Note: the PDK is modified. The flow below ran on ASAP7 with modified .lib files, in which the cells' delays, pin capacitances and power were randomly rescaled. The results are therefore not those of the original ASAP7. The other PDK files (.lef, .gds, wire RC) are unchanged.

==> src/rtl/serial_adder.sv <==
// Bit-serial adder/subtractor: one full-adder step per clock, LSB first, result held between ops.
// Optional subtract mode compiled in with `define SERIAL_ADDER_SUB_EN.
module serial_adder #(
   parameter int WIDTH = 8
) (
   input  logic             clk,
   input  logic             rst_n,
   input  logic             start,
   input  logic [WIDTH-1:0] a,
   input  logic [WIDTH-1:0] b,
   input  logic             cin,
   input  logic             sub,
   output logic             busy,
   output logic             done,
   output logic [WIDTH-1:0] sum,
   output logic             cout,
   output logic             overflow
);

   localparam int CW = $clog2(WIDTH + 1);

   typedef enum logic {IDLE, RUN} state_t;

   state_t           state, state_nx;
   logic [CW-1:0]    cnt;
   logic [WIDTH-1:0] a_sh, b_sh, s_sh, s_sh_nx;
   logic [WIDTH-1:0] b_eff;
   logic             carry, c0;
   logic             bit_s, bit_c, last;

`ifdef SERIAL_ADDER_SUB_EN
   // Subtraction is A + ~B + 1; cin is deliberately ignored in that mode.
   assign b_eff = sub ? ~b : b;
   assign c0    = sub ? 1'b1 : cin;
`else
   logic unused_sub;
   assign unused_sub = sub;
   assign b_eff      = b;
   assign c0         = cin;
`endif

   assign busy = (state == RUN);

   always_comb begin
      bit_s    = a_sh[0] ^ b_sh[0] ^ carry;
      bit_c    = (a_sh[0] & b_sh[0]) | (a_sh[0] & carry) | (b_sh[0] & carry);
      s_sh_nx  = s_sh >> 1;
      s_sh_nx[WIDTH-1] = bit_s;
      last     = (cnt == CW'(WIDTH - 1));
      state_nx = state;
      case (state)
         IDLE:    if (start) state_nx = RUN;
         RUN:     if (last)  state_nx = IDLE;
         default: state_nx = IDLE;
      endcase
   end

   always_ff @(posedge clk or negedge rst_n) begin
      if (!rst_n) begin
         state <= IDLE;
      end else begin
         state <= state_nx;
      end
   end

   // Shift registers are separate from the result so partial sums never reach sum.
   always_ff @(posedge clk or negedge rst_n) begin
      if (!rst_n) begin
         cnt      <= '0;
         a_sh     <= '0;
         b_sh     <= '0;
         s_sh     <= '0;
         carry    <= 1'b0;
         done     <= 1'b0;
         sum      <= '0;
         cout     <= 1'b0;
         overflow <= 1'b0;
      end else begin
         done <= 1'b0;
         case (state)
            IDLE: begin
               if (start) begin
                  a_sh  <= a;
                  b_sh  <= b_eff;
                  carry <= c0;
                  cnt   <= '0;
               end
            end
            RUN: begin
               a_sh  <= a_sh >> 1;
               b_sh  <= b_sh >> 1;
               s_sh  <= s_sh_nx;
               carry <= bit_c;
               cnt   <= cnt + CW'(1);
               if (last) begin
                  sum      <= s_sh_nx;
                  cout     <= bit_c;
                  overflow <= carry ^ bit_c;
                  done     <= 1'b1;
               end
            end
            default: ;
         endcase
      end
   end

endmodule
==> config.mk <==
export PLATFORM = asap7
export DESIGN_NAME = serial_adder
export DESIGN_NICKNAME = d
export VERILOG_FILES = /design/src/rtl/serial_adder.sv
export SDC_FILE = /design/constraint.sdc
export NUM_CORES = 1
export LEC_CHECK = 0
export CAP_MARGIN = 20
export CORE_UTILIZATION = 67
export CORNER = WC
export DETAILED_ROUTE_END_ITERATION = 10
export DONT_BUFFER_PORTS = 1
export MAX_ROUTING_LAYER = M5
export PLACE_DENSITY = 0.93
export SYNTH_ARGS = -nofsm -noshare
export SYNTH_HDL_FRONTEND = slang
export SYNTH_SLANG_ARGS = --single-unit
export WC_NLDM_LIB_FILES = /design/modified/asap7sc7p5t_AO_RVT_SS_nldm_211120.lib /design/modified/asap7sc7p5t_INVBUF_RVT_SS_nldm_220122.lib /design/modified/asap7sc7p5t_OA_RVT_SS_nldm_211120.lib /design/modified/asap7sc7p5t_SIMPLE_RVT_SS_nldm_211120.lib /design/modified/asap7sc7p5t_SEQ_RVT_SS_nldm_220123.lib
==> constraint.sdc <==
# times in ps, capacitances in fF
create_clock -name clk -period 410 [get_ports clk]
set_clock_uncertainty 5 [all_clocks]
set_input_delay 20.5 -clock clk [delete_from_list [all_inputs] [get_ports clk]]
set_output_delay 20.5 -clock clk [all_outputs]
set_load 2 [all_outputs]
==> asap7_excerpts/config.mk <==
# Excerpt of asap7/config.mk
# The design's config.mk overrides what is set with ?=.
export DONT_USE_CELLS          = *x1p*_ASAP7* *xp*_ASAP7*
export DONT_USE_CELLS          += SDF* ICG*
export PLACE_DENSITY ?= 0.60
export MIN_ROUTING_LAYER       ?= M2
export MIN_CLK_ROUTING_LAYER   ?= M4
export MAX_ROUTING_LAYER       ?= M7
==> asap7_excerpts/tech.lef <==
# Excerpt of asap7/lef/asap7_tech_1x_201209.lef
LAYER M1
  TYPE ROUTING ;
  DIRECTION VERTICAL ;
  PITCH 0.036 ;
  WIDTH 0.018 ;
END M1
LAYER M2
  TYPE ROUTING ;
  DIRECTION HORIZONTAL ;
  WIDTH 0.018 ;
  PITCH 0.045 0.036 ;
END M2
LAYER M3
  TYPE ROUTING ;
  DIRECTION VERTICAL ;
  PITCH 0.036 ;
  WIDTH 0.018 ;
END M3
LAYER M4
  TYPE ROUTING ;
  DIRECTION HORIZONTAL ;
  PITCH 0.048 ;
  WIDTH 0.024 ;
END M4
LAYER M5
  TYPE ROUTING ;
  DIRECTION VERTICAL ;
  PITCH 0.048 ;
  WIDTH 0.024 ;
END M5
LAYER M6
  TYPE ROUTING ;
  DIRECTION HORIZONTAL ;
  PITCH 0.064 ;
  WIDTH 0.032 ;
END M6
LAYER M7
  TYPE ROUTING ;
  DIRECTION VERTICAL ;
  PITCH 0.064 ;
  WIDTH 0.032 ;
  TYPE ROUTING ;
  DIRECTION VERTICAL ;
END M7
# Excerpt of asap7/lef/asap7sc7p5t_28_R_1x_220121a.lef
SITE asap7sc7p5t
  CLASS CORE ;
  SIZE 0.054 BY 0.270 ;
END asap7sc7p5t
==> asap7_excerpts/setRC.tcl <==
# Excerpt of asap7/setRC.tcl
# Resistance in kohm and capacitance in fF, per um of wire. Final timing uses extracted values instead.
set_layer_rc -layer M2 -resistance 4.62311E-02 -capacitance 1.84542E-01
set_layer_rc -layer M3 -resistance 3.63251E-02 -capacitance 1.53955E-01
set_layer_rc -layer M4 -resistance 2.03083E-02 -capacitance 1.89434E-01
set_layer_rc -layer M5 -resistance 1.93005E-02 -capacitance 1.71593E-01
set_layer_rc -layer M6 -resistance 1.18619E-02 -capacitance 1.76146E-01
set_layer_rc -layer M7 -resistance 1.25311E-02 -capacitance 1.47030E-01
set_wire_rc -signal -resistance 3.23151E-02 -capacitance 1.73323E-01
set_wire_rc -clock -resistance 5.13971E-02 -capacitance 1.44549E-01
==> asap7_excerpts/modified/cells.lib <==
/* Modified .lib (not the original ASAP7 values) */
/* Excerpt of the modified library that the flow read. It holds, for a selection of cell families,
   the type with the most total area after synthesis (run 1). Some cells of the worst setup path
   after layout (run 1) are included. Delay tables are given for some arcs of that path, cut to the
   rows and columns near its slews and loads. The other tables are samples, cut to their first index
   points. Units and nominal conditions, the same in each file, are given once. Other cells,
   attributes and tables are omitted. */
/* /design/modified/asap7sc7p5t_AO_RVT_SS_nldm_211120.lib (modified) */
library (asap7sc7p5t_AO_RVT_SS_nldm_211120) {
  delay_model : table_lookup;
  capacitive_load_unit (1,ff);
  leakage_power_unit : "1pW";
  time_unit : "1ps";
  voltage_unit : "1V";
  input_threshold_pct_fall : 50;
  input_threshold_pct_rise : 50;
  nom_voltage : 0.63;
  output_threshold_pct_fall : 50;
  output_threshold_pct_rise : 50;
  slew_lower_threshold_pct_fall : 10;
  slew_lower_threshold_pct_rise : 10;
  slew_upper_threshold_pct_fall : 90;
  slew_upper_threshold_pct_rise : 90;
  lu_table_template (delay_template_7x7_x1) {
    variable_1 : input_net_transition;
    variable_2 : total_output_net_capacitance;
  }
  power_lut_template (power_template_7x7_x1) {
    variable_1 : input_transition_time;
    variable_2 : total_output_net_capacitance;
  }
  cell (AOI21x1_ASAP7_75t_R) {
    area : 0.11664;
    leakage_power () {
      value : 1465.1;
    }
    pin (Y) {
      direction : output;
      function : "(!A1 * !B) + (!A2 * !B)";
      timing () {
        related_pin : "A1";
        timing_sense : negative_unate;
        timing_type : combinational;
        cell_rise (delay_template_7x7_x1) {
          index_1 ("5, 10, 20");
          index_2 ("0.36, 0.72");
          values ( \
            "8.79248, 10.587", \
            "9.66038, 11.4679", \
            "11.3029, 13.1987" \
          );
        }
      }
      internal_power () {
        related_pin : "B";
        when : "(!A1 * !A2)";
        rise_power (power_template_7x7_x1) {
          index_1 ("5, 10");
          index_2 ("0.36, 0.72");
          values ( \
            "0.176574, 0.178736", \
            "0.173531, 0.174677" \
          );
        }
      }
    }
    pin (A1) {
      direction : input;
      capacitance : 0.895621;
      rise_capacitance : 0.888105;
      fall_capacitance : 0.895621;
    }
    pin (A2) {
      direction : input;
      capacitance : 0.770256;
      rise_capacitance : 0.770256;
      fall_capacitance : 0.7683;
    }
    pin (B) {
      direction : input;
      capacitance : 0.927724;
      rise_capacitance : 0.927724;
      fall_capacitance : 0.925889;
    }
  }
}
/* /design/modified/asap7sc7p5t_INVBUF_RVT_SS_nldm_220122.lib (modified) */
library (asap7sc7p5t_INVBUF_RVT_SS_nldm_211120) {
  lu_table_template (delay_template_7x7_x1) {
    variable_1 : input_net_transition;
    variable_2 : total_output_net_capacitance;
  }
  cell (BUFx2_ASAP7_75t_R) {
    area : 0.0729;
    leakage_power () {
      value : 2187.64;
    }
    pin (Y) {
      direction : output;
      function : "A";
      timing () {
        related_pin : "A";
        timing_sense : positive_unate;
        timing_type : combinational;
        cell_rise (delay_template_7x7_x1) {
          index_1 ("80, 160");
          index_2 ("11.52, 23.04");
          values ( \
            "62.277, 90.6814", \
            "73.4865, 101.885" \
          );
        }
      }
    }
    pin (A) {
      direction : input;
      capacitance : 0.521695;
      rise_capacitance : 0.521695;
      fall_capacitance : 0.521566;
    }
  }
  cell (INVx1_ASAP7_75t_R) {
    area : 0.04374;
    leakage_power () {
      value : 975.878;
    }
    pin (Y) {
      direction : output;
      function : "!A";
    }
    pin (A) {
      direction : input;
      capacitance : 0.567191;
      rise_capacitance : 0.567191;
      fall_capacitance : 0.56655;
    }
  }
  cell (INVx2_ASAP7_75t_R) {
    area : 0.05832;
    pin (Y) {
      direction : output;
      function : "!A";
      timing () {
        related_pin : "A";
        timing_sense : negative_unate;
        timing_type : combinational;
        cell_rise (delay_template_7x7_x1) {
          index_1 ("40, 80");
          index_2 ("2.88, 5.76, 11.52, 23.04");
          values ( \
            "25.7825, 35.8029, 53.9565, 90.4846", \
            "34.5023, 48.6122, 69.2367, 105.565" \
          );
        }
      }
    }
    pin (A) {
      direction : input;
      capacitance : 1.08717;
      rise_capacitance : 1.08717;
      fall_capacitance : 1.0855;
    }
  }
}
/* /design/modified/asap7sc7p5t_OA_RVT_SS_nldm_211120.lib (modified) */
library (asap7sc7p5t_OA_RVT_SS_nldm_211120) {
  lu_table_template (delay_template_7x7_x1) {
    variable_1 : input_net_transition;
    variable_2 : total_output_net_capacitance;
  }
  power_lut_template (power_template_7x7_x1) {
    variable_1 : input_transition_time;
    variable_2 : total_output_net_capacitance;
  }
  cell (OA211x2_ASAP7_75t_R) {
    area : 0.11664;
    leakage_power () {
      value : 2761.01;
    }
    pin (Y) {
      direction : output;
      function : "(A1 * B * C) + (A2 * B * C)";
      timing () {
        related_pin : "A1";
        timing_sense : positive_unate;
        timing_type : combinational;
        cell_rise (delay_template_7x7_x1) {
          index_1 ("5, 10");
          index_2 ("1.44, 2.88, 5.76");
          values ( \
            "22.322, 26.1715, 32.6151", \
            "23.1406, 26.9806, 33.4321" \
          );
        }
      }
      internal_power () {
        related_pin : "C";
        when : "(!A1 * A2 * B)";
        rise_power (power_template_7x7_x1) {
          index_1 ("5, 10");
          index_2 ("1.44, 2.88");
          values ( \
            "0.072102, 0.0739915", \
            "0.071763, 0.073658" \
          );
        }
      }
    }
    pin (A1) {
      direction : input;
      capacitance : 0.362014;
      rise_capacitance : 0.360043;
      fall_capacitance : 0.362014;
    }
    pin (A2) {
      direction : input;
      capacitance : 0.385122;
      rise_capacitance : 0.385122;
      fall_capacitance : 0.384762;
    }
    pin (B) {
      direction : input;
      capacitance : 0.291954;
      rise_capacitance : 0.291954;
      fall_capacitance : 0.287948;
    }
    pin (C) {
      direction : input;
      capacitance : 0.300125;
      rise_capacitance : 0.300125;
      fall_capacitance : 0.294615;
    }
  }
}
/* /design/modified/asap7sc7p5t_SIMPLE_RVT_SS_nldm_211120.lib (modified) */
library (asap7sc7p5t_SIMPLE_RVT_SS_nldm_211120) {
  lu_table_template (delay_template_7x7_x1) {
    variable_1 : input_net_transition;
    variable_2 : total_output_net_capacitance;
  }
  cell (AND4x1_ASAP7_75t_R) {
    area : 0.10206;
    leakage_power () {
      value : 1978.26;
    }
    pin (Y) {
      direction : output;
      function : "(A * B * C * D)";
      timing () {
        related_pin : "A";
        timing_sense : positive_unate;
        timing_type : combinational;
        cell_rise (delay_template_7x7_x1) {
          index_1 ("5, 10");
          index_2 ("0.72, 1.44, 2.88");
          values ( \
            "34.0889, 39.7566, 49.3743", \
            "34.9924, 40.6399, 50.1859" \
          );
        }
      }
    }
    pin (A) {
      direction : input;
      capacitance : 0.442449;
      rise_capacitance : 0.441922;
      fall_capacitance : 0.442449;
    }
    pin (B) {
      direction : input;
      capacitance : 0.408753;
      rise_capacitance : 0.408753;
      fall_capacitance : 0.401706;
    }
    pin (C) {
      direction : input;
      capacitance : 0.405847;
      rise_capacitance : 0.405847;
      fall_capacitance : 0.397574;
    }
    pin (D) {
      direction : input;
      capacitance : 0.421185;
      rise_capacitance : 0.421185;
      fall_capacitance : 0.411842;
    }
  }
  cell (FAx1_ASAP7_75t_R) {
    area : 0.20412;
    leakage_power () {
      value : 4224.88;
    }
    pin (CON) {
      direction : output;
      function : "(!A * !B) + (!A * !CI) + (!B * !CI)";
      timing () {
        related_pin : "A";
        timing_sense : negative_unate;
        timing_type : combinational;
        cell_rise (delay_template_7x7_x1) {
          index_1 ("5, 10, 20");
          index_2 ("0.72, 1.44");
          values ( \
            "22.6388, 29.8812", \
            "23.9612, 31.2257", \
            "26.2971, 33.5874" \
          );
        }
      }
    }
    pin (SN) {
      direction : output;
      function : "(A * B * !CI) + (A * !B * CI) + (!A * B * CI) + (!A * !B * !CI)";
    }
    pin (A) {
      direction : input;
      capacitance : 1.44602;
      rise_capacitance : 1.44602;
      fall_capacitance : 1.44318;
    }
    pin (B) {
      direction : input;
      capacitance : 1.5822;
      rise_capacitance : 1.58133;
      fall_capacitance : 1.5822;
    }
    pin (CI) {
      direction : input;
      capacitance : 1.20065;
      rise_capacitance : 1.19669;
      fall_capacitance : 1.20065;
    }
  }
  cell (NAND2x1_ASAP7_75t_R) {
    area : 0.08748;
    leakage_power () {
      value : 1529.85;
    }
    pin (Y) {
      direction : output;
      function : "(!A) + (!B)";
      timing () {
        related_pin : "A";
        timing_sense : negative_unate;
        timing_type : combinational;
        cell_rise (delay_template_7x7_x1) {
          index_1 ("5, 10, 20");
          index_2 ("0.72, 1.44");
          values ( \
            "8.60483, 11.3333", \
            "9.55001, 12.3019", \
            "11.5837, 14.3189" \
          );
        }
      }
    }
    pin (A) {
      direction : input;
      capacitance : 0.795413;
      rise_capacitance : 0.795413;
      fall_capacitance : 0.767481;
    }
    pin (B) {
      direction : input;
      capacitance : 0.795022;
      rise_capacitance : 0.794943;
      fall_capacitance : 0.795022;
    }
  }
  cell (NOR3x1_ASAP7_75t_R) {
    area : 0.16038;
    leakage_power () {
      value : 2787.98;
    }
    pin (Y) {
      direction : output;
      function : "(!A * !B * !C)";
      timing () {
        related_pin : "A";
        timing_sense : negative_unate;
        timing_type : combinational;
        cell_rise (delay_template_7x7_x1) {
          index_1 ("5, 10, 20");
          index_2 ("0.72, 1.44");
          values ( \
            "8.05985, 10.8527", \
            "8.67796, 11.5011", \
            "10.1863, 12.9312" \
          );
        }
      }
    }
    pin (A) {
      direction : input;
      capacitance : 1.08825;
      rise_capacitance : 1.08825;
      fall_capacitance : 1.08412;
    }
    pin (B) {
      direction : input;
      capacitance : 1.0549;
      rise_capacitance : 1.02327;
      fall_capacitance : 1.0549;
    }
    pin (C) {
      direction : input;
      capacitance : 1.01519;
      rise_capacitance : 0.977372;
      fall_capacitance : 1.01519;
    }
  }
  cell (OR3x1_ASAP7_75t_R) {
    area : 0.08748;
    leakage_power () {
      value : 1778.58;
    }
    pin (Y) {
      direction : output;
      function : "(A) + (B) + (C)";
      timing () {
        related_pin : "A";
        timing_sense : positive_unate;
        timing_type : combinational;
        cell_rise (delay_template_7x7_x1) {
          index_1 ("5, 10, 20");
          index_2 ("0.72, 1.44");
          values ( \
            "17.7107, 22.1975", \
            "19.3163, 23.8251", \
            "22.5183, 27.0032" \
          );
        }
      }
    }
    pin (A) {
      direction : input;
      capacitance : 0.576638;
      rise_capacitance : 0.576638;
      fall_capacitance : 0.575861;
    }
    pin (B) {
      direction : input;
      capacitance : 0.536448;
      rise_capacitance : 0.529524;
      fall_capacitance : 0.536448;
    }
    pin (C) {
      direction : input;
      capacitance : 0.536995;
      rise_capacitance : 0.527614;
      fall_capacitance : 0.536995;
    }
  }
  cell (TIEHIx1_ASAP7_75t_R) {
    area : 0.04374;
    leakage_power () {
      value : 1.37679;
    }
    pin (H) {
      direction : output;
      function : "1";
    }
  }
  cell (XNOR2x2_ASAP7_75t_R) {
    area : 0.16038;
    leakage_power () {
      value : 4755.94;
    }
    pin (Y) {
      direction : output;
      function : "(A * B) + (!A * !B)";
      timing () {
        related_pin : "A";
        timing_sense : positive_unate;
        timing_type : combinational;
        when : "B";
        cell_rise (delay_template_7x7_x1) {
          index_1 ("5, 10");
          index_2 ("1.44, 2.88, 5.76");
          values ( \
            "33.8372, 40.0819, 50.8716", \
            "35.2415, 41.4883, 52.2791" \
          );
        }
      }
    }
    pin (A) {
      direction : input;
      capacitance : 0.703709;
      rise_capacitance : 0.703074;
      fall_capacitance : 0.703709;
    }
    pin (B) {
      direction : input;
      capacitance : 0.669857;
      rise_capacitance : 0.669857;
      fall_capacitance : 0.603445;
    }
  }
}
/* /design/modified/asap7sc7p5t_SEQ_RVT_SS_nldm_220123.lib (modified) */
library (asap7sc7p5t_SEQ_RVT_SS_nldm_220123) {
  lu_table_template (delay_template_7x7) {
    variable_1 : input_net_transition;
    variable_2 : total_output_net_capacitance;
  }
  power_lut_template (passive_power_template_7x1) {
    variable_1 : input_transition_time;
  }
  cell (DFFASRHQNx1_ASAP7_75t_R) {
    area : 0.37908;
    leakage_power () {
      value : 4324.74;
    }
    pin (QN) {
      direction : output;
      function : "IQN";
      timing () {
        related_pin : "CLK";
        timing_sense : non_unate;
        timing_type : rising_edge;
        cell_fall (delay_template_7x7) {
          index_1 ("20, 40");
          index_2 ("5.76, 11.52");
          values ( \
            "85.7855, 107.356", \
            "90.3395, 111.933" \
          );
        }
      }
    }
    pin (CLK) {
      direction : input;
      capacitance : 0.386244;
      rise_capacitance : 0.386244;
      fall_capacitance : 0.385722;
      internal_power () {
        when : "(!D * !RESETN * !SETN * !QN)";
        rise_power (passive_power_template_7x1) {
          index_1 ("5, 10, 20");
          values ( \
            "0.120993, 0.120097, 0.118677" \
          );
        }
      }
    }
    pin (D) {
      direction : input;
      capacitance : 0.469752;
      rise_capacitance : 0.469752;
      fall_capacitance : 0.464307;
    }
    pin (RESETN) {
      direction : input;
      capacitance : 0.626582;
      rise_capacitance : 0.626582;
      fall_capacitance : 0.623949;
    }
    pin (SETN) {
      direction : input;
      capacitance : 0.913505;
      rise_capacitance : 0.913505;
      fall_capacitance : 0.913051;
    }
    ff (IQN,IQNN) {
      clear : "!SETN";
      clocked_on : "CLK";
      next_state : "!D";
      preset : "!RESETN";
    }
  }
}
(results with the modified .lib)
Cells and area after synthesis (run 1), for the excerpt's cell types
{"cell": "DFFASRHQNx1", "n": 40, "area_um2": 15.163}
{"cell": "AOI21x1", "n": 29, "area_um2": 3.383}
{"cell": "OA211x2", "n": 16, "area_um2": 1.866}
{"cell": "NAND2x1", "n": 20, "area_um2": 1.750}
{"cell": "AND4x1", "n": 10, "area_um2": 1.021}
{"cell": "BUFx2", "n": 14, "area_um2": 1.021}
{"cell": "INVx1", "n": 18, "area_um2": 0.787}
{"cell": "XNOR2x2", "n": 3, "area_um2": 0.481}
{"cell": "OR3x1", "n": 3, "area_um2": 0.262}
{"cell": "FAx1", "n": 1, "area_um2": 0.204}
{"cell": "NOR3x1", "n": 1, "area_um2": 0.160}
{"cell": "INVx2", "n": 2, "area_um2": 0.117}
{"cell": "TIEHIx1", "n": 1, "area_um2": 0.044}
{"cell": "types not in the excerpt (11)", "n": 21, "area_um2": 2.158}
{"cell": "all cells", "n": 179, "area_um2": 28.416}

Worst setup path after layout (run 1), arc by arc
With extracted wires. A load is pins plus wire; the timer also models wire resistance, so a delay can differ from the table's value at that load.
{"block": "layout_launch", "kind": "reg-to-output", "launch_clk_at_ps": 57.4}
{"cell": "DFFASRHQNx1", "pins": "CLK->QN", "edges": "rise->fall", "wire_delay_in_ps": 0.0, "in_slew_ps": 36.2, "fanout": 12, "load_cap_fF": 8.20, "arc_delay_ps": 98.3}
{"cell": "INVx2", "pins": "A->Y", "edges": "fall->rise", "wire_delay_in_ps": 0.6, "in_slew_ps": 75.5, "fanout": 13, "load_cap_fF": 9.28, "arc_delay_ps": 59.2}
{"cell": "BUFx2", "pins": "A->Y", "edges": "rise->rise", "wire_delay_in_ps": 0.5, "in_slew_ps": 82.3, "fanout": 12, "load_cap_fF": 12.50, "arc_delay_ps": 63.2}
{"block": "layout_path_end", "t_arrival_ps": 283.6, "required_ps": 384.5, "setup_slack_ps": 100.9}

(results with the modified .lib)
==> impl_results.html, run 1 <==
<table>
<tr><th>Metric</th><th>Value</th></tr>
<tr><th colspan="2">Cells and area</th></tr>
<tr><td>Final net count</td><td>270</td></tr>
<tr><td>Number of antenna cells inserted</td><td>0</td></tr>
<tr><td>Fraction of layout instances using a drive strength above 1</td><td>0.319</td></tr>
<tr><td>Total non-filler cell area in the finished layout</td><td>33.7 um^2</td></tr>
<tr><td>Layout overhead on the synthesized area</td><td>18.5%</td></tr>
<tr><th colspan="2">Logic synthesis</th></tr>
<tr><td>Share of synthesized cell area in full adder, half adder and majority cells</td><td>0.00718</td></tr>
<tr><td>Main area contributors after synthesis</td><td>DFFASRHQNx1_ASAP7_75t_R 53%, AOI21x1_ASAP7_75t_R 12%, OA211x2_ASAP7_75t_R 6.6%</td></tr>
<tr><td>Most common cell in the synthesized netlist</td><td>DFFASRHQNx1_ASAP7_75t_R</td></tr>
<tr><td>Gate Count Post-Synth</td><td>179</td></tr>
<tr><td>Ys async rst share</td><td>1.00</td></tr>
<tr><td>Average footprint of a synthesized cell</td><td>approximately 0.16 um^2</td></tr>
<tr><td>Number of library cell types mapped by synthesis</td><td>24</td></tr>
<tr><td>Synth top cells by count</td><td>40 x DFFASRHQNx1_ASAP7_75t_R, 29 x AOI21x1_ASAP7_75t_R, 20 x NAND2x1_ASAP7_75t_R, 18 x INVx1_ASAP7_75t_R, 16 x OA211x2_ASAP7_75t_R</td></tr>
<tr><td>Post-synthesis share of cell area spent on and, or, nand and nor gates</td><td>0.144</td></tr>
<tr><td>Main combinational cell family by area after synthesis</td><td>compound AO/OA/AOI/OAI gates</td></tr>
<tr><td>Synthesized-area fraction occupied by ao, oa, aoi and oai cells</td><td>0.218</td></tr>
<tr><td>Xor-xnor portion of the synthesized cell area</td><td>0.0169</td></tr>
<tr><td>Register bit total from synthesis</td><td>40</td></tr>
<tr><td>Most used DFF post-synth</td><td>DFFASRHQNx1_ASAP7_75t_R</td></tr>
<tr><td>Sequential-to-total area share from yosys stat</td><td>0.534</td></tr>
<tr><td>Dominant cell type by area after synthesis</td><td>DFFASRHQNx1_ASAP7_75t_R</td></tr>
<tr><td>Synthesized cell area</td><td>around 28 um^2</td></tr>
<tr><td>Yosys Warn Count</td><td>1</td></tr>
<tr><td>Area share of the largest cell type after synthesis</td><td>0.534</td></tr>
<tr><th colspan="2">CTS</th></tr>
<tr><td>Number of setup buffers added after CTS</td><td>0</td></tr>
<tr><td>Source-to-sink clock delay at the later pin of the worst-skew pair</td><td>about 59 ps</td></tr>
<tr><td>Maximum level of the CTS H-tree</td><td>2</td></tr>
<tr><td>Clk Tree Root Cell</td><td>BUFx2_ASAP7_75t_R</td></tr>
<tr><td>Clock Sink Count</td><td>40</td></tr>
<tr><td>Clock slew at reported path FFs</td><td>37 ps</td></tr>
<tr><td>CTS tree</td><td>done</td></tr>
<tr><td>Max clock buf depth</td><td>2</td></tr>
<tr><td>Number of CTS-inserted buffers</td><td>5</td></tr>
<tr><td># resized after CTS</td><td>0</td></tr>
<tr><th colspan="2">Critical path</th></tr>
<tr><td>Depth of the worst register-to-register path</td><td>4</td></tr>
<tr><td>Type of origin of the critical path</td><td>flip-flop</td></tr>
<tr><td>Worst R2R End</td><td>overflow$_DFFE_PN0P_</td></tr>
<tr><td>Endpoint kind of the worst setup timing path</td><td>primary output</td></tr>
<tr><td>Start of the worst register-to-register path</td><td>busy$_DFF_PN0_</td></tr>
<tr><td>Ordered cell list for the critical path</td><td>INVx2 -&gt; BUFx2</td></tr>
<tr><td>Setup slack, reg-to-reg</td><td>119 ps</td></tr>
<tr><td>Worst-path cell with the longest stage delay</td><td>DFFASRHQNx1_ASAP7_75t_R</td></tr>
<tr><td>Worst setup path startpoint</td><td>busy$_DFF_PN0_</td></tr>
<tr><td>Data arrival, critical path</td><td>284 ps</td></tr>
<tr><td>Worst Path Required</td><td>385 ps</td></tr>
<tr><td>Critical path peak fanout</td><td>13</td></tr>
<tr><td>Worst setup path category</td><td>flip-flop to primary output</td></tr>
<tr><td>Largest stage delay, worst path</td><td>98 ps</td></tr>
<tr><th colspan="2">Placed design</th></tr>
<tr><td>Setup slack after placement</td><td>between 100 and 150 ps</td></tr>
<tr><td>Total cell area at the placement stage</td><td>30.3 um^2</td></tr>
<tr><td>Post-detailed-placement half-perimeter wirelength</td><td>322 um</td></tr>
<tr><td>Count of port buffers added during placement</td><td>0</td></tr>
<tr><td>Gpl congestion</td><td>0.541</td></tr>
<tr><th colspan="2">Routing</th></tr>
<tr><td>Final ANT Viol Nets</td><td>0</td></tr>
<tr><td>DRC violation total after the first TritonRoute iteration</td><td>62</td></tr>
<tr><td>Via Count</td><td>1950</td></tr>
<tr><td>Post-DR vias/cell</td><td>~6.6</td></tr>
<tr><td>Number of iterations in the first detailed-routing pass</td><td>4</td></tr>
<tr><td>M4 wire length</td><td>63 um</td></tr>
<tr><td>Routed M2 length</td><td>approximately 160 um</td></tr>
<tr><td>WL final</td><td>510 um</td></tr>
<tr><td>Sum of M3 wire segment lengths after detailed routing</td><td>263 um</td></tr>
<tr><td>DRC violations left</td><td>0</td></tr>
<tr><td>Avg WL per Cell</td><td>1.73 um</td></tr>
<tr><th colspan="2">STA</th></tr>
<tr><td>Count of endpoints failing hold in the final timing report</td><td>0</td></tr>
<tr><td>Post-Route Hold Slack</td><td>3.52 ps</td></tr>
<tr><td>TNS Setup</td><td>0 ps</td></tr>
<tr><td>Final setup viols</td><td>0</td></tr>
<tr><td>Maximum frequency from static timing analysis</td><td>3230 MHz</td></tr>
<tr><td>Number of max-slew violations in the final report</td><td>0</td></tr>
<tr><td>Worst Setup Slack, final</td><td>about 100 ps</td></tr>
<tr><td>Max-slew headroom</td><td>0.415</td></tr>
<tr><td>Share of the cycle needed by the critical path after routing</td><td>0.754</td></tr>
<tr><td>Transition time at the pin with the least slew margin</td><td>between 150 and 200 ps</td></tr>
<tr><td>Clock period minus worst slack</td><td>309 ps</td></tr>
<tr><td>Unrepaired setup endpoints after global routing</td><td>no</td></tr>
<tr><th colspan="2">Job</th></tr>
<tr><td>Number of max-cap violations</td><td>0</td></tr>
<tr><th colspan="2">Die</th></tr>
<tr><td>Top-level I/O count</td><td>33</td></tr>
<tr><td>Width of the die</td><td>around 8.5 um</td></tr>
<tr><td>Row cnt</td><td>23</td></tr>
<tr><td>Starting utilization of the core area</td><td>0.706</td></tr>
<tr><td>Core area</td><td>~40 um^2</td></tr>
<tr><td>Die area</td><td>around 72 um^2</td></tr>
<tr><td>Die span in y</td><td>8.51 um</td></tr>
<tr><th colspan="2">Outcome</th></tr>
<tr><td>Result of the run</td><td>complete, no violations</td></tr>
<tr><th colspan="2">Global route</th></tr>
<tr><td>Largest net degree at the start of global routing</td><td>a little over 40</td></tr>
<tr><td>Vias in the first global route</td><td>1814</td></tr>
<tr><td>First-pass GRT wire length</td><td>roughly 830 um</td></tr>
<tr><td>GR Util All Layers</td><td>0.123</td></tr>
<tr><td>Total congestion overflow</td><td>0</td></tr>
<tr><th colspan="2">Hold path</th></tr>
<tr><td>Hold Crit Class</td><td>input port to flip-flop</td></tr>
<tr><td>Worst min-delay path endpoint</td><td>b_sh[7]$_DFFE_PN0P_</td></tr>
<tr><td>Worst hold path startpoint</td><td>b[7]</td></tr>
<tr><td>Worst hold path depth</td><td>3</td></tr>
<tr><th colspan="2">Pwr</th></tr>
<tr><td>Maximum ir drop on the vdd rail</td><td>4.11 mV</td></tr>
<tr><td>Power density normalized to cell area</td><td>9060 nW/um^2</td></tr>
<tr><td>Leakage power figure</td><td>331 nW</td></tr>
</table>
final cells by class:
class | instances | area [um^2]
clock buffer | 7 | 0.642
fill | 155 | 6.56
inverter | 20 | 0.904
multi-input combinational | 101 | 11.0
sequential | 40 | 15.2
tap | 46 | 1.34
tie | 40 | 1.75
timing repair buffer | 40 | 2.92
per-layer routing:
metal | vias to the layer above | part of all wire | global-route usage
M7 | - | 0 | -
M6 | 0 | 0 | -
M5 | 0 | 0.049 | 0.0344
M4 | 23 | 0.12 | 0.0339
M3 | 174 | 0.52 | 0.186
M2 | 1061 | 0.31 | 0.209
M1 | 692 | - | -
power by group:
part	total (W)	switching (W)	internal [W]	leakage (nW)
registers	0.000126	0.0000373	0.0000882	105
clock network	0.0000417	0.0000254	0.0000163	11.5
logic	0.000138	0.0000804	0.0000571	215
total	0.000305	0.000143	0.000162	331
cell families after synthesis:
logic type	after synthesis
other	1
AO/OA/AOI/OAI	53
buffers and inverters	37
XOR/XNOR	3
flip-flops	40
AND/OR/NAND/NOR	44
adder cells (fa/ha/maj)	1
per-stage QoR:
step                      utilization  power, W  instances
after floorplan                     -  0.000247        218
after global placement          0.754  0.000248        250
after detailed placement        0.754  0.000255        250
after CTS                       0.835  0.000303        293
after global routing            0.837  0.000318        294
final                           0.837  0.000305        294
sequential cells by signal (all words and copies together), names as in the netlist:
name	count
a_sh	8
b_sh	8
sum	8
s_sh	7
cnt	4
busy	1
carry	1
cout	1
done	1
overflow	1
what timing repair did:
item	4_1_cts	5_1_grt
endpoints found under the setup margin	0	0
endpoints found under the hold margin	60	1
hold buffers	36	1
cells in the final DEF (no fill, tap or decap):
| master | instances |
|---|---|
| AND4x1_ASAP7_75t_R | 10 |
| OA21x2_ASAP7_75t_R | 4 |
| DFFASRHQNx1_ASAP7_75t_R | 40 |
| OR3x1_ASAP7_75t_R | 3 |
| BUFx2_ASAP7_75t_R | 46 |
| INVx2_ASAP7_75t_R | 2 |
| AO21x1_ASAP7_75t_R | 2 |
| FAx1_ASAP7_75t_R | 1 |
| INVx1_ASAP7_75t_R | 18 |
| AND2x2_ASAP7_75t_R | 5 |
| NAND2x1_ASAP7_75t_R | 20 |
| OA211x2_ASAP7_75t_R | 16 |
| BUFx10_ASAP7_75t_R | 1 |
| OAI21x1_ASAP7_75t_R | 1 |
| TIEHIx1_ASAP7_75t_R | 40 |
| AO31x2_ASAP7_75t_R | 1 |
| OR5x1_ASAP7_75t_R | 1 |
| NOR3x1_ASAP7_75t_R | 1 |
| XNOR2x2_ASAP7_75t_R | 3 |
| AND3x1_ASAP7_75t_R | 2 |
| AOI21x1_ASAP7_75t_R | 29 |
| NOR2x1_ASAP7_75t_R | 1 |
| OR2x2_ASAP7_75t_R | 1 |
worst max-delay path: cells and delay by family (launching register included):
kind / cells / cell delay [ps]
buffers and inverters: 2 / 122
flip-flops: 1 / 98
worst max-delay path by stage:
stage,to,slack (ps)
floorplan,overflow$_DFFE_PN0P_,171
global placement,done$_DFF_PN0_,129
detailed placement,done$_DFF_PN0_,123
CTS,busy,106
global route,busy,88
finish,busy,101
Power figures use the tool's default switching activity.
==> run 2: changes to the inputs <==
Settings changed: CORE_UTILIZATION 67 to 56, PLACE_DENSITY 0.93 to 0.84.
Clock period 410 ps to 272 ps, I/O delays scaled along.
(results with the modified .lib)
==> run 2 against run 1 <==
Effect of this change:
- critical path depth stayed put
- hold slack better by 0.59 ps
- die area rose by 15%
- critical endpoint unchanged
- cell count is 8.8% higher
- clock power is 61% higher
- first-iteration DRC count shrank 19%
- highest routed layer unchanged
- core utilization shrank 12 points
- global-route usage decreased by 2.2 points
- non-clock buffer count rose by 19
- register-to-register slack worse by 100 ps
- largest power group unchanged
- total power increased by 58%
- final area up 5.1%
==> impl_results.html, run 2 (synthesis results as in run 1) <==
<table>
<tr><th>Metric</th><th>Value</th></tr>
<tr><th colspan="2">Die</th></tr>
<tr><td>Die area</td><td>83.2 um^2 (+15%)</td></tr>
<tr><td>Starting utilization of the core area</td><td>0.572 (-0.134)</td></tr>
<tr><td>Row cnt</td><td>26 (+13%)</td></tr>
<tr><td>Top-level I/O count</td><td>33 (unchanged)</td></tr>
<tr><td>Die span in y</td><td>9.12 um (+7.2%)</td></tr>
<tr><td>Core area</td><td>49.7 um^2 (+23%)</td></tr>
<tr><td>Width of the die</td><td>9.12 um (+7.2%)</td></tr>
<tr><th colspan="2">Critical path</th></tr>
<tr><td>Critical path buffers and inverters</td><td>2 (unchanged)</td></tr>
<tr><td>Start of the worst register-to-register path</td><td>b_sh[0]$_DFFE_PN0P_</td></tr>
<tr><td>Worst Path Required</td><td>253 ps (-131 ps)</td></tr>
<tr><td>Setup slack, reg-to-reg</td><td>17 ps (-102 ps)</td></tr>
<tr><td>Worst setup path category</td><td>flip-flop to primary output</td></tr>
<tr><td>Timing endpoint of the critical path</td><td>busy</td></tr>
<tr><td>Family with the most delay on the worst path</td><td>buffers and inverters</td></tr>
<tr><td>Worst-path cell with the longest stage delay</td><td>DFFASRHQNx1_ASAP7_75t_R</td></tr>
<tr><td>Worst R2R End</td><td>overflow$_DFFE_PN0P_</td></tr>
<tr><td>Endpoint kind of the worst setup timing path</td><td>primary output</td></tr>
<tr><td>Worst setup path startpoint</td><td>busy$_DFF_PN0_</td></tr>
<tr><td>Cell depth of the worst setup path</td><td>2 (unchanged)</td></tr>
<tr><td>Depth of the worst register-to-register path</td><td>5 (+1)</td></tr>
<tr><td>Data arrival, critical path</td><td>238 ps (-46 ps)</td></tr>
<tr><td>Type of origin of the critical path</td><td>flip-flop</td></tr>
<tr><td>Ordered cell list for the critical path</td><td>INVx2 -&gt; BUFx2</td></tr>
<tr><td>Critical path peak fanout</td><td>14 (+1)</td></tr>
<tr><td>Largest stage delay, worst path</td><td>77 ps (-21 ps)</td></tr>
<tr><th colspan="2">Routing</th></tr>
<tr><td>DRC violations left</td><td>0 (unchanged)</td></tr>
<tr><td>Number of iterations in the first detailed-routing pass</td><td>4 (unchanged)</td></tr>
<tr><td>Avg WL per Cell</td><td>1.57 um (-9.4%)</td></tr>
<tr><td>Post-DR vias/cell</td><td>5.88 (-11%)</td></tr>
<tr><td>DRC violation total after the first TritonRoute iteration</td><td>50 (-19%)</td></tr>
<tr><td>Final ANT Viol Nets</td><td>0 (unchanged)</td></tr>
<tr><td>Via Count</td><td>1882 (-3.5%)</td></tr>
<tr><td>WL final</td><td>503 um (-1.4%)</td></tr>
<tr><th colspan="2">Global route</th></tr>
<tr><td>GR Util All Layers</td><td>0.101 (-0.0219)</td></tr>
<tr><td>Vias in the first global route</td><td>1855 (+2.3%)</td></tr>
<tr><td>Largest net degree at the start of global routing</td><td>41 (unchanged)</td></tr>
<tr><td>Total congestion overflow</td><td>0 (unchanged)</td></tr>
<tr><td>First-pass GRT wire length</td><td>837 um (+0.97%)</td></tr>
<tr><th colspan="2">Placed design</th></tr>
<tr><td>Count of port buffers added during placement</td><td>0 (unchanged)</td></tr>
<tr><td>Inst Count DP</td><td>259 (+3.6%)</td></tr>
<tr><td>Post-detailed-placement half-perimeter wirelength</td><td>298 um (-7.4%)</td></tr>
<tr><td>Gpl congestion</td><td>0.542 (+0.26%)</td></tr>
<tr><th colspan="2">Pwr</th></tr>
<tr><td>Int Power</td><td>0.000258 W (+60%)</td></tr>
<tr><td>Power density normalized to cell area</td><td>13600 nW/um^2 (+50%)</td></tr>
<tr><td>Sw Ratio</td><td>0.462 (-0.00662)</td></tr>
<tr><td>Clock share of power</td><td>0.140 (+0.003)</td></tr>
<tr><td>Proportion of power drawn by combinational gates</td><td>0.485 (+0.033)</td></tr>
<tr><td>Maximum ir drop on the vdd rail</td><td>3.25 mV (-21%)</td></tr>
<tr><td>Leakage power figure</td><td>375 nW (+13%)</td></tr>
<tr><td>Switch Pwr</td><td>0.000222 W (+55%)</td></tr>
<tr><td>Sequential group share of total power</td><td>0.375 (-0.037)</td></tr>
<tr><th colspan="2">STA</th></tr>
<tr><td>Max-slew headroom</td><td>0.422 (+0.00638)</td></tr>
<tr><td>Unrepaired setup endpoints after global routing</td><td>no</td></tr>
<tr><td>TNS Setup</td><td>0 ps (unchanged)</td></tr>
<tr><td>Clock period minus worst slack</td><td>about 260 ps</td></tr>
<tr><td>Final setup viols</td><td>0 (unchanged)</td></tr>
<tr><td>Maximum frequency from static timing analysis</td><td>3900 MHz</td></tr>
<tr><td>Transition time at the pin with the least slew margin</td><td>185 ps (-2.04 ps)</td></tr>
<tr><td>Count of endpoints failing hold in the final timing report</td><td>0 (unchanged)</td></tr>
<tr><td>Share of the cycle needed by the critical path after routing</td><td>0.943</td></tr>
<tr><td>Number of max-slew violations in the final report</td><td>0 (unchanged)</td></tr>
<tr><th colspan="2">CTS</th></tr>
<tr><td>Clock slew at reported path FFs</td><td>42 ps (+4 ps)</td></tr>
<tr><td>CTS Hold Buffers Added</td><td>53 (+47%)</td></tr>
<tr><td>Maximum level of the CTS H-tree</td><td>2 (unchanged)</td></tr>
<tr><td>Clk Tree Root Cell</td><td>BUFx2_ASAP7_75t_R</td></tr>
<tr><td>Source-to-sink clock delay at the later pin of the worst-skew pair</td><td>62 ps (+3 ps)</td></tr>
<tr><td># resized after CTS</td><td>0 (unchanged)</td></tr>
<tr><td>Number of setup buffers added after CTS</td><td>0 (unchanged)</td></tr>
<tr><td>CTS tree</td><td>done</td></tr>
<tr><td>Clock Sink Count</td><td>40 (unchanged)</td></tr>
<tr><td>Max clock buf depth</td><td>2 (unchanged)</td></tr>
<tr><td>Number of CTS-inserted buffers</td><td>5 (unchanged)</td></tr>
<tr><th colspan="2">Cells and area</th></tr>
<tr><td>Leading cell type in the layout, fill and taps excluded</td><td>BUFx2_ASAP7_75t_R</td></tr>
<tr><td>Fraction of layout instances using a drive strength above 1</td><td>0.369 (+0.0509)</td></tr>
<tr><td>Post-layout instance count excluding filler cells</td><td>320 (+8.8%)</td></tr>
<tr><td>Most used cells in the layout excluding fill and tap cells</td><td>63 x BUFx2_ASAP7_75t_R, 40 x DFFASRHQNx1_ASAP7_75t_R, 40 x TIEHIx1_ASAP7_75t_R</td></tr>
<tr><td>Final net count</td><td>289 (+7.0%)</td></tr>
<tr><td>Layout overhead on the synthesized area</td><td>24.6%</td></tr>
<tr><td>Number of antenna cells inserted</td><td>0 (unchanged)</td></tr>
<tr><td>Registers with the most flip-flops</td><td>a_sh: 8 flops, b_sh: 8 flops, sum: 8 flops</td></tr>
<tr><th colspan="2">Outcome</th></tr>
<tr><td>Result of the run</td><td>complete, no violations</td></tr>
<tr><th colspan="2">Job</th></tr>
<tr><td>Number of max-cap violations</td><td>0 (unchanged)</td></tr>
<tr><th colspan="2">Hold path</th></tr>
<tr><td>Hold Crit Class</td><td>input port to asynchronous set/reset pin</td></tr>
</table>
==> run 2: cell count changes in the layout (fill, tap and decap cells not counted) <==
cell,previous run,this run
BUFx2_ASAP7_75t_R,46,63
BUFx6f_ASAP7_75t_R,0,1
INVx3_ASAP7_75t_R,0,1
INVx4_ASAP7_75t_R,0,1
==> run 2: worst register-to-register path, stage delays in order, from the launching register on <==
cell and delay [ps]:
DFFASRHQNx1_ASAP7_75t_R 62, INVx1_ASAP7_75t_R 21, FAx1_ASAP7_75t_R 43, XNOR2x2_ASAP7_75t_R 67, AND4x1_ASAP7_75t_R 25, AOI21x1_ASAP7_75t_R 12
==> run 2: power groups by stage <==
stage / clock network, W / logic [W] / registers (W)
3_3_place_gp: 0 / 0.000200 / 0.000181
3_5_place_dp: 0 / 0.000205 / 0.000182
4_1_cts: 0.0000672 / 0.000232 / 0.000180
6_report: 0.0000672 / 0.000233 / 0.000180
2_1_floorplan: 0 / 0.000196 / 0.000175
5_1_grt: 0.0000712 / 0.000247 / 0.000184
==> run 2: worst min-delay path by stage <==
stage                     cells after the start              endpoint  slack, ps  start
after floorplan                               0   a_sh[0]$_DFFE_PN0P_        -10  rst_n
after global routing                          2        busy$_DFF_PN0_          2  start
after global placement                        0    sum[6]$_DFFE_PN0P_         -9  rst_n
final                                         2  overflow$_DFFE_PN0P_          4  rst_n
after detailed placement                      0    sum[7]$_DFFE_PN0P_         -9  rst_n
after CTS                                     2        busy$_DFF_PN0_          4  start
==> run 2: per-layer routing <==
layer,vias to the layer above,GRT usage,wire length (um)
M1,731,-,-
M2,1034,0.159,165
M3,92,0.159,276
M4,25,0.0359,43
M5,0,0.0265,17
M6,0,-,0
M7,-,-,0
==> run 2: layout make-up <==
cell class / instances / area (um^2)
clock buffer: 6 / 0.569
clock inverter: 2 / 0.160
sequential: 40 / 15.2
tie: 40 / 1.75
tap: 52 / 1.52
multi-input combinational: 101 / 11.0
fill: 223 / 14.3
timing repair buffer: 59 / 4.37
inverter: 20 / 0.904
==> run 2: stage by stage <==
| stage | utilization | setup slack (ps) | area [um^2] | hold slack [ps] | power, W |
|---|---|---|---|---|---|
| 6_report | 0.713 | 15.5 | 35.4 | 4.11 | 0.000481 |
| 5_1_grt | 0.713 | 3.17 | 35.4 | 1.90 | 0.000502 |
| 4_1_cts | 0.713 | 14.8 | 35.4 | 3.66 | 0.000479 |
| 3_5_place_dp | 0.620 | 23.3 | 30.8 | -8.92 | 0.000388 |
| 3_3_place_gp | 0.620 | 28.7 | 30.8 | -8.68 | 0.000381 |
| 2_1_floorplan | - | 33.3 | 30.1 | -10.0 | 0.000372 |
==> run 3: changes to the inputs <==
Settings changed: CORE_UTILIZATION 56 to 62, PLACE_DENSITY 0.84 to 0.87.
Clock period 272 ps to 240 ps, I/O delays scaled along.
(results with the modified .lib)
==> run 3 against run 2 <==
Effect of this change:
- the run now ends with setup timing unresolved
- flip-flop and latch count unchanged
- final area up 2.9%
- critical path depth up 3
- global-route usage up 1.9 points
- non-clock buffer count up 11
- critical path type is now flip-flop to flip-flop
- largest cell class unchanged
- largest power group unchanged
==> impl_results.html, run 3 (synthesis results as in run 1) <==
<table>
<tr><th>Metric</th><th>Value</th></tr>
<tr><th colspan="2">Outcome</th></tr>
<tr><td>Result of the run</td><td>finished with violations</td></tr>
<tr><td>Violated checks</td><td>setup timing</td></tr>
<tr><th colspan="2">STA</th></tr>
<tr><td>TNS Setup</td><td>-4.65 ps (-4.65 ps)</td></tr>
<tr><td>Number of max-slew violations in the final report</td><td>0 (unchanged)</td></tr>
<tr><td>Maximum frequency from static timing analysis</td><td>between 4000 and 5000 MHz</td></tr>
<tr><td>Final setup viols</td><td>1 (+1)</td></tr>
<tr><td>Unrepaired setup endpoints after global routing</td><td>yes</td></tr>
<tr><td>Max-slew headroom</td><td>0.391 (-0.0308)</td></tr>
<tr><td>Worst Setup Slack, final</td><td>-4.65 ps (-20.1 ps)</td></tr>
<tr><td>Transition time at the pin with the least slew margin</td><td>195 ps (+9.87 ps)</td></tr>
<tr><td>Clock period minus worst slack</td><td>245 ps</td></tr>
<tr><td>Count of endpoints failing hold in the final timing report</td><td>0 (unchanged)</td></tr>
<tr><td>Share of the cycle needed by the critical path after routing</td><td>1.02</td></tr>
<tr><th colspan="2">Pwr</th></tr>
<tr><td>Leakage power figure</td><td>402 nW (+7.2%)</td></tr>
<tr><td>Sequential group share of total power</td><td>0.336 (-0.039)</td></tr>
<tr><td>Switch Pwr</td><td>0.000267 W (+20%)</td></tr>
<tr><td>Sw Ratio</td><td>0.446 (-0.0168)</td></tr>
<tr><td>Clock share of power</td><td>0.152 (+0.012)</td></tr>
<tr><td>PnR Total Power</td><td>0.000600 W (+25%)</td></tr>
<tr><td>Int Power</td><td>0.000332 W (+29%)</td></tr>
<tr><td>Power density normalized to cell area</td><td>16500 nW/um^2 (+21%)</td></tr>
<tr><td>Proportion of power drawn by combinational gates</td><td>0.512 (+0.027)</td></tr>
<tr><td>Maximum ir drop on the vdd rail</td><td>4.13 mV (+27%)</td></tr>
<tr><th colspan="2">Critical path</th></tr>
<tr><td>Critical path peak fanout</td><td>2 (-12)</td></tr>
<tr><td>Data arrival, critical path</td><td>279 ps (+41 ps)</td></tr>
<tr><td>Endpoint kind of the worst setup timing path</td><td>flip-flop</td></tr>
<tr><td>Worst Path Required</td><td>274 ps (+21 ps)</td></tr>
<tr><td>Worst setup path category</td><td>flip-flop to flip-flop</td></tr>
<tr><td>Setup slack, reg-to-reg</td><td>-5 ps (-22 ps)</td></tr>
<tr><td>Type of origin of the critical path</td><td>flip-flop</td></tr>
<tr><th colspan="2">CTS</th></tr>
<tr><td>Number of CTS-inserted buffers</td><td>5 (unchanged)</td></tr>
<tr><td>CTS tree</td><td>done</td></tr>
<tr><td>Max clock buf depth</td><td>2 (unchanged)</td></tr>
<tr><td>Maximum level of the CTS H-tree</td><td>2 (unchanged)</td></tr>
<tr><td>Clock Sink Count</td><td>40 (unchanged)</td></tr>
<tr><td>Clock slew at reported path FFs</td><td>41 ps (about the same)</td></tr>
<tr><td>Clk Tree Root Cell</td><td>BUFx2_ASAP7_75t_R</td></tr>
<tr><td>Source-to-sink clock delay at the later pin of the worst-skew pair</td><td>59 ps (-3 ps)</td></tr>
<tr><th colspan="2">Die</th></tr>
<tr><td>Row cnt</td><td>24 (-7.7%)</td></tr>
<tr><td>Core area</td><td>43.4 um^2 (-13%)</td></tr>
<tr><td>Width of the die</td><td>8.77 um (-3.9%)</td></tr>
<tr><td>Die area</td><td>76.9 um^2 (-7.6%)</td></tr>
<tr><td>Starting utilization of the core area</td><td>0.655 (+0.0827)</td></tr>
<tr><td>Die span in y</td><td>8.77 um (-3.9%)</td></tr>
<tr><td>Top-level I/O count</td><td>33 (unchanged)</td></tr>
<tr><th colspan="2">Routing</th></tr>
<tr><td>Number of iterations in the first detailed-routing pass</td><td>3 (-1)</td></tr>
<tr><td>Post-DR vias/cell</td><td>6.34 (+7.8%)</td></tr>
<tr><td>DRC violation total after the first TritonRoute iteration</td><td>26 (-48%)</td></tr>
<tr><td>Via Count</td><td>2074 (+10%)</td></tr>
<tr><td>DRC violations left</td><td>0 (unchanged)</td></tr>
<tr><td>Final ANT Viol Nets</td><td>0 (unchanged)</td></tr>
<tr><td>WL final</td><td>563 um (+12%)</td></tr>
<tr><td>Avg WL per Cell</td><td>1.72 um (+9.5%)</td></tr>
<tr><th colspan="2">Global route</th></tr>
<tr><td>First-pass GRT wire length</td><td>906 um (+8.2%)</td></tr>
<tr><td>Vias in the first global route</td><td>1938 (+4.5%)</td></tr>
<tr><td>GR Util All Layers</td><td>0.120 (+0.0192)</td></tr>
<tr><td>Total congestion overflow</td><td>0 (unchanged)</td></tr>
<tr><td>Largest net degree at the start of global routing</td><td>41 (unchanged)</td></tr>
<tr><th colspan="2">Cells and area</th></tr>
<tr><td>Leading cell type in the layout, fill and taps excluded</td><td>BUFx2_ASAP7_75t_R</td></tr>
<tr><td>Fraction of layout instances using a drive strength above 1</td><td>0.401 (+0.0320)</td></tr>
<tr><td>Number of antenna cells inserted</td><td>0 (unchanged)</td></tr>
<tr><td>Layout overhead on the synthesized area</td><td>28.2%</td></tr>
<tr><td>Final net count</td><td>300 (+3.8%)</td></tr>
<tr><td>Util after Layout</td><td>0.840 (+0.127)</td></tr>
<tr><td>Most used cells in the layout excluding fill and tap cells</td><td>71 x BUFx2_ASAP7_75t_R, 40 x DFFASRHQNx1_ASAP7_75t_R, 40 x TIEHIx1_ASAP7_75t_R</td></tr>
<tr><td>Registers with the most flip-flops</td><td>a_sh: 8 flops, b_sh: 8 flops, sum: 8 flops</td></tr>
<tr><td>Total non-filler cell area in the finished layout</td><td>36.4 um^2 (+2.9%)</td></tr>
<tr><th colspan="2">Placed design</th></tr>
<tr><td>Post-detailed-placement half-perimeter wirelength</td><td>335 um (+13%)</td></tr>
<tr><td>Total cell area at the placement stage</td><td>31.4 um^2 (+1.8%)</td></tr>
<tr><td>Count of port buffers added during placement</td><td>0 (unchanged)</td></tr>
<tr><td>Gpl congestion</td><td>0.533 (-1.7%)</td></tr>
<tr><td>Setup slack after placement</td><td>5.75 ps (-17.5 ps)</td></tr>
<tr><th colspan="2">Job</th></tr>
<tr><td>Number of max-cap violations</td><td>0 (unchanged)</td></tr>
<tr><th colspan="2">Hold path</th></tr>
<tr><td>Hold Crit Class</td><td>input port to asynchronous set/reset pin</td></tr>
</table>
## run 3: cell count changes in the layout (fill, tap and decap cells not counted)
cell                change
BUFx8_ASAP7_75t_R       +1
INVx1_ASAP7_75t_R       -2
INVx4_ASAP7_75t_R       -1
BUFx3_ASAP7_75t_R       +2
BUFx10_ASAP7_75t_R      +1
BUFx2_ASAP7_75t_R       +8
BUFx6f_ASAP7_75t_R      +1
INVx3_ASAP7_75t_R       -1
INVx2_ASAP7_75t_R       +2
## run 3: timing repair
item                       in CTS  in global routing
setup endpoints to repair       0                  2
setup buffers                   0                  2
hold endpoints to repair       60                  0
gates resized for setup         0                  2
hold buffers                   53                  0
## run 3: path summary, 6_finish.rpt
path,from,end,cells after the start
worst min register to register,a_sh[3]$_DFFE_PN0P_,a_sh[2]$_DFFE_PN0P_,1
worst min-delay path,rst_n,sum[3]$_DFFE_PN0P_,2
worst max-delay path,b_sh[0]$_DFFE_PN0P_,overflow$_DFFE_PN0P_,5
worst max register to register,b_sh[0]$_DFFE_PN0P_,overflow$_DFFE_PN0P_,5
min in group clk,start,busy$_DFF_PN0_,2
max in group asynchronous,rst_n,b_sh[5]$_DFFE_PN0P_,2
## run 3: layer usage
metal,GRT usage,share of wire,routed length [um],up-vias
M1,-,-,-,753
M2,0.195,0.29,163,1117
M3,0.198,0.55,308,180
M4,0.0273,0.12,67,24
M5,0.0281,0.043,24,0
M6,-,0,0,0
M7,-,0,0,-
## run 3: power groups by stage
stage | Clock, W | Combinational, W | Sequential (W)
floorplan | 0 | 0.000222 | 0.000199
global placement | 0 | 0.000252 | 0.000199
detailed placement | 0 | 0.000261 | 0.000202
CTS | 0.0000912 | 0.000291 | 0.000200
global route | 0.0000959 | 0.000322 | 0.000206
finish | 0.0000912 | 0.000307 | 0.000202
## run 3: cell type report
type	instances	area, um^2
repair buffers	70	5.28
multi-input cells	101	11.0
fillers	156	6.95
clock buffers	8	0.948
well taps	48	1.40
inverters	20	0.933
tie cells	40	1.75
flip-flops and latches	40	15.2
## run 3: worst max-delay path, stage by stage, from the launching register on
cell and delay, ps:
DFFASRHQNx1_ASAP7_75t_R 67, INVx2_ASAP7_75t_R 17, FAx1_ASAP7_75t_R 34, XNOR2x2_ASAP7_75t_R 65, AND4x1_ASAP7_75t_R 25, AOI21x1_ASAP7_75t_R 12
## run 3: per-stage QoR
stage,instances,hold WS (ps)
5_1_grt,327,5.39
3_5_place_dp,264,-10.3
6_report,327,3.04
2_1_floorplan,218,-11.6
4_1_cts,325,3.26
3_3_place_gp,264,-10.1
